[src/rtl/memory.sv]
// memory: load/store stage between execute and writeback.
// Issues one access at a time on a req/ack bus, aligns and extends load data,
// and forwards the control bundle to writeback.
// Optional feature macro: MEMORY_MISALIGNED_EXCEPTION_EN (misaligned half/word
// accesses raise an exception instead of going to the bus).
//
// Bus handshake: mem_req rises on the issue edge and, together with mem_addr,
// mem_we, mem_wdata and mem_byte_enable, stays constant up to and including
// the cycle in which mem_ack is high; mem_rdata is sampled only in that cycle.
// Only one access is ever outstanding.
module memory (
  input  logic        clk,
  input  logic        reset,
  input  logic [31:0] pc_in,
  input  logic [31:0] next_pc_in,
  input  logic [31:0] alu_data_in,
  input  logic [31:0] rs2_data_in,
  input  logic [31:0] csr_data_in,
  input  logic        branch_taken_in,
  input  logic        load_in,
  input  logic        store_in,
  input  logic        load_signed_in,
  input  logic        csr_write_in,
  input  logic        mret_in,
  input  logic        wfi_in,
  input  logic        valid_in,
  input  logic        exception_in,
  input  logic [1:0]  load_store_size_in,
  input  logic [1:0]  write_select_in,
  input  logic [4:0]  rd_address_in,
  input  logic [11:0] csr_address_in,
  input  logic [3:0]  ecause_in,
  input  logic        stall,
  input  logic        invalidate,
  output logic        mem_busy,
  output logic        mem_req,
  output logic        mem_we,
  output logic [31:0] mem_addr,
  output logic [31:0] mem_wdata,
  output logic [3:0]  mem_byte_enable,
  input  logic        mem_ack,
  input  logic [31:0] mem_rdata,
  output logic [31:0] pc_out,
  output logic [31:0] next_pc_out,
  output logic [31:0] alu_data_out,
  output logic [31:0] csr_data_out,
  output logic [31:0] load_data_out,
  output logic        branch_taken_out,
  output logic        csr_write_out,
  output logic        mret_out,
  output logic        wfi_out,
  output logic        valid_out,
  output logic        exception_out,
  output logic [1:0]  write_select_out,
  output logic [4:0]  rd_address_out,
  output logic [11:0] csr_address_out,
  output logic [3:0]  ecause_out,
  output logic [1:0]  dbg_state
);

  typedef enum logic [1:0] {
    S_IDLE  = 2'd0,
    S_WAIT  = 2'd1,
    S_DRAIN = 2'd2
  } state_t;

  state_t      r_state;
  state_t      w_state_next;
  logic        w_misaligned;
  logic        w_access;
  logic        w_retire;
  logic        w_issue;
  logic        w_pass;
  logic        w_done;
  logic        w_hold;
  logic [31:0] w_wdata;
  logic [3:0]  w_be;
  logic [31:0] w_lane;
  logic [31:0] w_load_data;
  logic        w_exc;
  logic [3:0]  w_ecause;

  // Attributes of the outstanding access needed to align the returned data.
  logic [1:0]  r_ld_off;
  logic [1:0]  r_ld_size;
  logic        r_ld_signed;
  logic        r_ld_is_load;

`ifdef MEMORY_MISALIGNED_EXCEPTION_EN
  assign w_misaligned = (load_in || store_in) &&
                        (((load_store_size_in == 2'd1) && alu_data_in[0]) ||
                         (load_store_size_in[1] && (alu_data_in[1:0] != 2'b00)));
`else
  assign w_misaligned = 1'b0;
`endif

  assign w_access = valid_in && !invalidate && !exception_in &&
                    (load_in || store_in) && !w_misaligned;
  assign w_retire = valid_in && !invalidate && !w_access;
  assign w_hold   = (r_state == S_IDLE) && stall;
  assign dbg_state = r_state;

  // An incoming exception wins; otherwise a misaligned access reports its cause.
  assign w_exc    = exception_in || w_misaligned;
  assign w_ecause = exception_in ? ecause_in :
                    (w_misaligned ? (store_in ? 4'd6 : 4'd4) : ecause_in);

  // Hazard unit must stall while an access is issuing, waiting or draining.
  assign mem_busy = ((r_state == S_IDLE) && w_access) ||
                    ((r_state == S_WAIT) && !mem_ack) ||
                    (r_state == S_DRAIN);

  // FSM state register.
  always_ff @(posedge clk or posedge reset) begin
    if (reset) r_state <= S_IDLE;
    else       r_state <= w_state_next;
  end

  // FSM next state and per-cycle action strobes.
  always_comb begin
    w_state_next = r_state;
    w_issue      = 1'b0;
    w_pass       = 1'b0;
    w_done       = 1'b0;
    case (r_state)
      S_IDLE: begin
        if (!stall) begin
          if (w_access) begin
            w_issue      = 1'b1;
            w_state_next = S_WAIT;
          end else if (w_retire) begin
            w_pass = 1'b1;
          end
        end
      end
      S_WAIT: begin
        if (mem_ack) begin
          w_done       = 1'b1;
          w_state_next = S_IDLE;
        end else if (invalidate) begin
          w_state_next = S_DRAIN;
        end
      end
      S_DRAIN: begin
        if (mem_ack) w_state_next = S_IDLE;
      end
      default: w_state_next = S_IDLE;
    endcase
  end

  // Store lane replication and byte enables; loads read the whole word.
  always_comb begin
    w_wdata = rs2_data_in;
    w_be    = 4'b1111;
    case (load_store_size_in)
      2'd0: begin
        w_wdata = {4{rs2_data_in[7:0]}};
        w_be    = 4'b0001 << alu_data_in[1:0];
      end
      2'd1: begin
        w_wdata = {2{rs2_data_in[15:0]}};
        w_be    = 4'b0011 << {alu_data_in[1], 1'b0};
      end
      default: begin
        w_wdata = rs2_data_in;
        w_be    = 4'b1111;
      end
    endcase
    if (load_in) w_be = 4'b1111;
  end

  // Shift the addressed lane down and sign/zero extend it.
  always_comb begin
    w_lane      = mem_rdata;
    w_load_data = mem_rdata;
    case (r_ld_size)
      2'd0: begin
        w_lane      = mem_rdata >> {r_ld_off, 3'b000};
        w_load_data = {{24{r_ld_signed & w_lane[7]}}, w_lane[7:0]};
      end
      2'd1: begin
        w_lane      = mem_rdata >> {r_ld_off[1], 4'b0000};
        w_load_data = {{16{r_ld_signed & w_lane[15]}}, w_lane[15:0]};
      end
      default: begin
        w_lane      = mem_rdata;
        w_load_data = mem_rdata;
      end
    endcase
  end

  // Bus request registers: set on issue, request dropped on acknowledge.
  always_ff @(posedge clk or posedge reset) begin
    if (reset) begin
      mem_req         <= 1'b0;
      mem_we          <= 1'b0;
      mem_addr        <= 32'd0;
      mem_wdata       <= 32'd0;
      mem_byte_enable <= 4'd0;
      r_ld_off        <= 2'd0;
      r_ld_size       <= 2'd0;
      r_ld_signed     <= 1'b0;
      r_ld_is_load    <= 1'b0;
    end else if (w_issue) begin
      mem_req         <= 1'b1;
      mem_we          <= store_in;
      mem_addr        <= {alu_data_in[31:2], 2'b00};
      mem_wdata       <= w_wdata;
      mem_byte_enable <= w_be;
      r_ld_off        <= alu_data_in[1:0];
      r_ld_size       <= load_store_size_in;
      r_ld_signed     <= load_signed_in;
      r_ld_is_load    <= load_in;
    end else if ((r_state != S_IDLE) && mem_ack) begin
      mem_req <= 1'b0;
    end
  end

  // Writeback registers: bundle captured on issue or pass-through, load data
  // on completion; valid_out pulses only when an instruction completes.
  always_ff @(posedge clk or posedge reset) begin
    if (reset) begin
      pc_out           <= 32'd0;
      next_pc_out      <= 32'd0;
      alu_data_out     <= 32'd0;
      csr_data_out     <= 32'd0;
      load_data_out    <= 32'd0;
      branch_taken_out <= 1'b0;
      csr_write_out    <= 1'b0;
      mret_out         <= 1'b0;
      wfi_out          <= 1'b0;
      valid_out        <= 1'b0;
      exception_out    <= 1'b0;
      write_select_out <= 2'd0;
      rd_address_out   <= 5'd0;
      csr_address_out  <= 12'd0;
      ecause_out       <= 4'd0;
    end else begin
      if (w_issue || w_pass) begin
        pc_out           <= pc_in;
        next_pc_out      <= next_pc_in;
        alu_data_out     <= alu_data_in;
        csr_data_out     <= csr_data_in;
        load_data_out    <= 32'd0;
        branch_taken_out <= branch_taken_in;
        csr_write_out    <= csr_write_in;
        mret_out         <= mret_in;
        wfi_out          <= wfi_in;
        exception_out    <= w_exc;
        write_select_out <= write_select_in;
        rd_address_out   <= rd_address_in;
        csr_address_out  <= csr_address_in;
        ecause_out       <= w_ecause;
      end
      if (w_done) begin
        load_data_out <= r_ld_is_load ? w_load_data : 32'd0;
      end
      if (!w_hold) begin
        valid_out <= w_pass || w_done;
      end
    end
  end

endmodule

[config.mk]
export PLATFORM = ihp-sg13g2
export DESIGN_NAME = memory
export DESIGN_NICKNAME = d
export VERILOG_FILES = /design/src/rtl/memory.sv
export SDC_FILE = /design/constraint.sdc
export NUM_CORES = 1
export LEC_CHECK = 0
export BUFFER_PORTS_ARGS = -buffer_cell sg13g2_buf_2
export CAP_MARGIN = 10
export CORE_MARGIN = 35
export CORE_UTILIZATION = 44
export CTS_CLUSTER_DIAMETER = 60
export DETAILED_ROUTE_END_ITERATION = 16
export GPL_ROUTABILITY_DRIVEN = 0
export MAX_ROUTING_LAYER = Metal4
export PLACE_DENSITY = 0.86
export SLEW_MARGIN = 20
export SYNTH_ARGS = -nofsm -noshare
export SYNTH_HDL_FRONTEND = slang
export SYNTH_SLANG_ARGS = --single-unit
[constraint.sdc]
create_clock -name clk -period 5.15 [get_ports clk]
set_clock_uncertainty 0.2 [all_clocks]
set_input_delay 0.7725 -clock clk [delete_from_list [all_inputs] [get_ports clk]]
set_output_delay 0.7725 -clock clk [all_outputs]
set_load 0.02 [all_outputs]
Word level (Yosys, flattened, before mapping)
Index checks and enable logic that the tools add are counted.
- muxes and demuxes: 24
- reduce and logical (&&, ||, !) cells: 24
- bitwise gates (word level): 2
- eq/ne operators: 8
- shift-type cells: 4
- operator list (operator ; count):
    $pmux 32 s2 ; 2
    $mux 32 ; 3
    $shr 32x5->16 ; 1
    $shr 32x5->8 ; 1
    $mux 1 ; 11
    $mux 2 ; 5
    $logic_and 1x1->1 ; 8
    $pmux 4 s2 ; 1
    $eq 2x1->1 const B ; 3
    $logic_not 2->1 ; 3
    $ne 2x2->1 const B ; 3
    $pmux 2 s3 ; 1
    $reduce_bool 2->1 ; 3
    $logic_or 1x1->1 ; 5
    $logic_not 1->1 ; 4
    $mux 4 ; 1
    $reduce_and 4->1 ; 1
    $shl 1x2->4 const A ; 1
    $shl 2x2->4 const A ; 1
    $ne 3x3->1 const B ; 1
    $and 1x1->1 ; 2
    $eq 2x2->1 const B ; 1
- word-level logic and storage cells: 87
- bits of input ports: 231
- output and inout port bits: 262
- flip-flop bits (word level): 265

Longest topological paths before layout
- depth after elaboration: 13
- gate-level depth with buffers: 8
- gate-level depth less buffers: 5

Worst setup path after synthesis
Ideal clock, no wire load.
- kind: input to output
- start point: input invalidate
- end point: output mem_busy
- slack: 3017 ps
- path buffers: 0
- data required time: 4178 ps
- stages: 3
- arrival time: 1160 ps
- cells stage by stage: nand2b_1 > or3_1 > a22oi_1
- longest elaborated chain between the ends: 7
- ends and longest elaborated chain (what ; line ; text):
    start: declaration ; 34 ; input logic invalidate,
    $logic_not 1->1 ; 97 ; assign w_access = valid_in && !invalidate && !exception_in &&
    $logic_and 1x1->1 (3 in series) ; 97 ;
    $logic_and 1x1->1 ; 109 ; assign mem_busy = ((r_state == S_IDLE) && w_access) ||
    $logic_or 1x1->1 ; 109 ;
    $logic_or 1x1->1 ; 110 ; ((r_state == S_WAIT) && !mem_ack) ||
    end: declaration ; 35 ; output logic mem_busy,
No other way between the ends.

Worst setup path in the final report
- start point: input valid_in
- end point: register csr_data_out[10]
- longest elaborated chain between the ends: 10
- elaborated cells on any way between the ends: 13
- those cells by class: mux: 7; reduce/logical: 6
- ends and longest elaborated chain (what ; line ; text):
    start: declaration ; 26 ; input logic valid_in,
    $logic_and 1x1->1 * ; 97, 99 ;
    $logic_and 1x1->1 (2 in series) ; 97 ;
    $logic_not 1->1 ; 99 ; assign w_retire = valid_in && !invalidate && !w_access;
    $logic_and 1x1->1 ; 99 ;
    $mux 1 ; 131 ; end else if (w_retire) begin
    $mux 1 ; 128 ; if (w_access) begin
    $mux 1 ; 127 ; if (!stall) begin
    $mux 1 ; 125 ; case (r_state)
    $logic_or 1x1->1 * ; 239 ; if (w_issue || w_pass) begin
    end signal: assignment ; 243 ; csr_data_out <= csr_data_in;
    end: declaration ; 46 ; output logic [31:0] csr_data_out,
Mark *: on every way between the ends. The rest lies on a longest branch, timed or not.
A chain may end at the register's enable or synchronous reset.

==> key figures <==
Power and ir drop
  – Cell internal pwr: between 5 and 6 mW
  – Clock Power Share: about 31%
  – Total power: 6.559 mW
  – Switching Power: 1.399 mW
  – Leakage power: roughly 1300 nW
  – Maximum vdd drop: ~2.5 mV
  – Switching Share: a little over a fifth
  – P per Cell Area: 242.2 nW/um2
  – Part of the power in combinational logic: around 17%
  – Seq pwr share: 52.4%

Final layout
  – Core Util, Final: 60.84%
  – Area Overhead vs Synth: 34.06%
  – Antenna diodes: 0
  – # nets final: 1,658
  – Layout cell share with drive strength beyond 1: about 40%

Critical path
  – CP max FO: 8
  – Startpoint types: primary input
  – Arr. time, crit path: 2.36 ns
  – Worst Setup Path Type: in -> reg
  – Endpoint class of the critical path: register
  – CP required: ~5.1 ns
  – Worst reg-to-reg path cell count: 8

Floorplan
  – # IOs: 493
  – Die H: ~280 um
  – Total die area: approximately 81,000 um2
  – N_taps: 0
  – Initial core utilization: a little under half
  – Core area: ~45,000 um2
  – Row count: 55
  – Chip Width: approximately 280 um

Timing
  – Final Setup Violations: 0
  – Final hold slack: ~0.078 ns
  – Worst slew pin tran: around 0.37 ns
  – Setup ws final: between 2 and 3 ns
  – Slew Limit Fails: 0
  – Final period utilization: a little under half
  – Max-fanout violation count: 0
  – Slew margin rel.: between 80 and 90%
  – F_max: 419.4 MHz
  – RSZ-0062 raised after global routing: false
  – Final Critical Period: ~2.4 ns
  – Final Hold Viols: 0
  – Final setup TNS: 0 ns

Run status
  – Status: finished, final reports clean

Routing
  – Drt initial violations: ~530
  – DRC: 0
  – Wl on Metal2: 31.32 mm
  – Average wire per standard cell: approximately 42 um
  – DRT Wirelength: slightly above 60 mm
  – Via count: approximately 8.8k
  – Metal3 WL: roughly 28 mm
  – Antenna Violating Nets Remaining: 0
  – Routed vias/inst: about 6
  – First drt pass iteration count: 5
  – Metal4 wire len: 1.815 mm
  – Highest routed metal layer: Metal4

Clock tree
  – CTS buffer count: 46
  – CTS tree: built
  – Post-cts resize count: 0
  – Hold-fix buffers, CTS: 0
  – Sink Count: around 270
  – Number of setup buffers added after CTS: 0
  – CTS root buffer: buf_8
  – Clk Latency, worst-skew pair: about 0.30 ns
  – CTS H-tree depth: 3
  – Register clock-pin slew on the reported worst setup and hold paths: approximately 0.030 ns
  – Clk buf depth: 3

Yosys
  – Yosys top cell area share: 64.28%
  – Mapped cell area: between 20,000 and 25,000 um2
  – Yosys top cell by area: dfrbpq_1
  – Synth warnings: 1
  – FF+latch count, synth: ~270
  – Synth cell types: 28
  – Synth top area cells: dfrbpq_1 64%, mux2_1 19%, nand2_1 2.4%, o21ai_1 2.2%, a21oi_1 1.8%
  – Synth Instances: around 840
  – Sequential fraction of the synthesis area: 64.28%
  – Syn Area/Cell: approximately 24 um2

GRT
  – Overall routing resource usage: 12.94%
  – Global-route wire length before repair: a little over 80 mm
  – Largest net degree at the start of global routing: 9
  – Vias in the first global route: 9,398
  – Grt total ovfl: 0
  – Initial antenna violation count: 0

Job
  – Max-Cap Viols: 0

Placed design
  – Setup Slack @ Placement: between 2 and 2.5 ns
  – Port Buf Inserts: slightly below 500
  – Final HPWL from detailed placement: approximately 51 mm

Hold path
  – Worst min path class: reg -> reg
  – Hold path depth: 2
## per-stage QoR
stage,instance area [um2],cells
after floorplan,20210,840
after global placement,24810,1379
after detailed placement,24810,1379
after CTS,27080,1436
after global routing,27080,1436
final,27080,1436
## worst max-delay path, cell delays in order
cell and delay (ns):
buf_2 0.07, nor2b_1 0.08, nand2_1 0.16, buf_1 0.15, buf_1 0.21, buf_1 0.23
buf_1 0.24, buf_1 0.24, mux2_1 0.21
## placed cells by master (no fill, tap or decap), drive strengths merged, types with 3 or more instances in the layout
master,n
dfrbpq,265
o21ai,49
nor2,14
and3,4
a21o,13
a22oi,19
buf,655
nand3,22
a21oi,41
and2,3
a221oi,5
nor2b,29
inv,8
nor3,3
nand2b,12
mux2,212
nand2,76
## flip-flops by register name, summed over array words and instances, names as in the netlist, 4 cells and up
register and cells:
alu_data_out 32, csr_address_out 12, csr_data_out 32, ecause_out 4, load_data_out 32, mem_addr 30
mem_byte_enable 4, mem_wdata 32, next_pc_out 32, pc_out 32, rd_address_out 5
## routing by layer
| layer | global-route usage, % | vias to the layer above |
|---|---|---|
| Metal2 | 22.51 | 4250 |
| Metal5 | - | - |
| Metal3 | 15.38 | 244 |
| Metal4 | 0.2986 | 0 |
| Metal1 | - | 4355 |
## synthesized netlist by cell type (all sizes together)
master and number:
a21o 13, a21oi 41, a221oi 5, a22oi 19, and2 3, and3 4
buf 61, dfrbpq 265, inv 6, mux2 212, nand2 76, nand2b 12
nand3 22, nand3b 1, nor2 14, nor2b 29, nor3 3, o21ai 49
or2 2, or3 1, tielo 1
## worst paths after layout
path / start / to / slack (ns)
max: valid_in / csr_data_out[10] / 2.77
min: mem_wdata[14] / mem_wdata[14] / 0.08
max reg2reg: dbg_state[1] / csr_data_out[10] / 3.02
min reg2reg: mem_wdata[14] / mem_wdata[14] / 0.08
max in group asynchronous: reset / alu_data_out[2] / 2.95
min in group asynchronous: reset / next_pc_out[26] / 0.52
## final cells by class
class	instances	area, um2
timing repair buffer	600	5244
sequential	265	12980
clock inverter	2	12.70
fill	2082	17430
clock buffer	55	2255
tie	2	14.52
multi-input combinational	506	6535
inverter	6	34.47
## power groups by stage
stage	clock network (mW)	logic [mW]	registers, mW
2_1_floorplan	0	0.348	3.65
3_3_place_gp	0	1.07	3.44
3_5_place_dp	0	1.09	3.45
4_1_cts	2.04	1.10	3.44
5_1_grt	2.11	1.15	3.47
6_report	2.03	1.09	3.44
## cell families (layout without fill, tap and decap cells)
logic type             Yosys count  count (layout)  share of synthesized area, %
buffers and inverters           67             663                         3.333
AO/OA/AOI/OAI                  127             127                         6.240
AND/OR/NAND/NOR                167             167                         7.070
multiplexers                   212             212                         19.04
other                            1               2                       0.03593
flip-flops                     265             265                         64.28
Note: power is estimated with default switching activity, not from simulation.
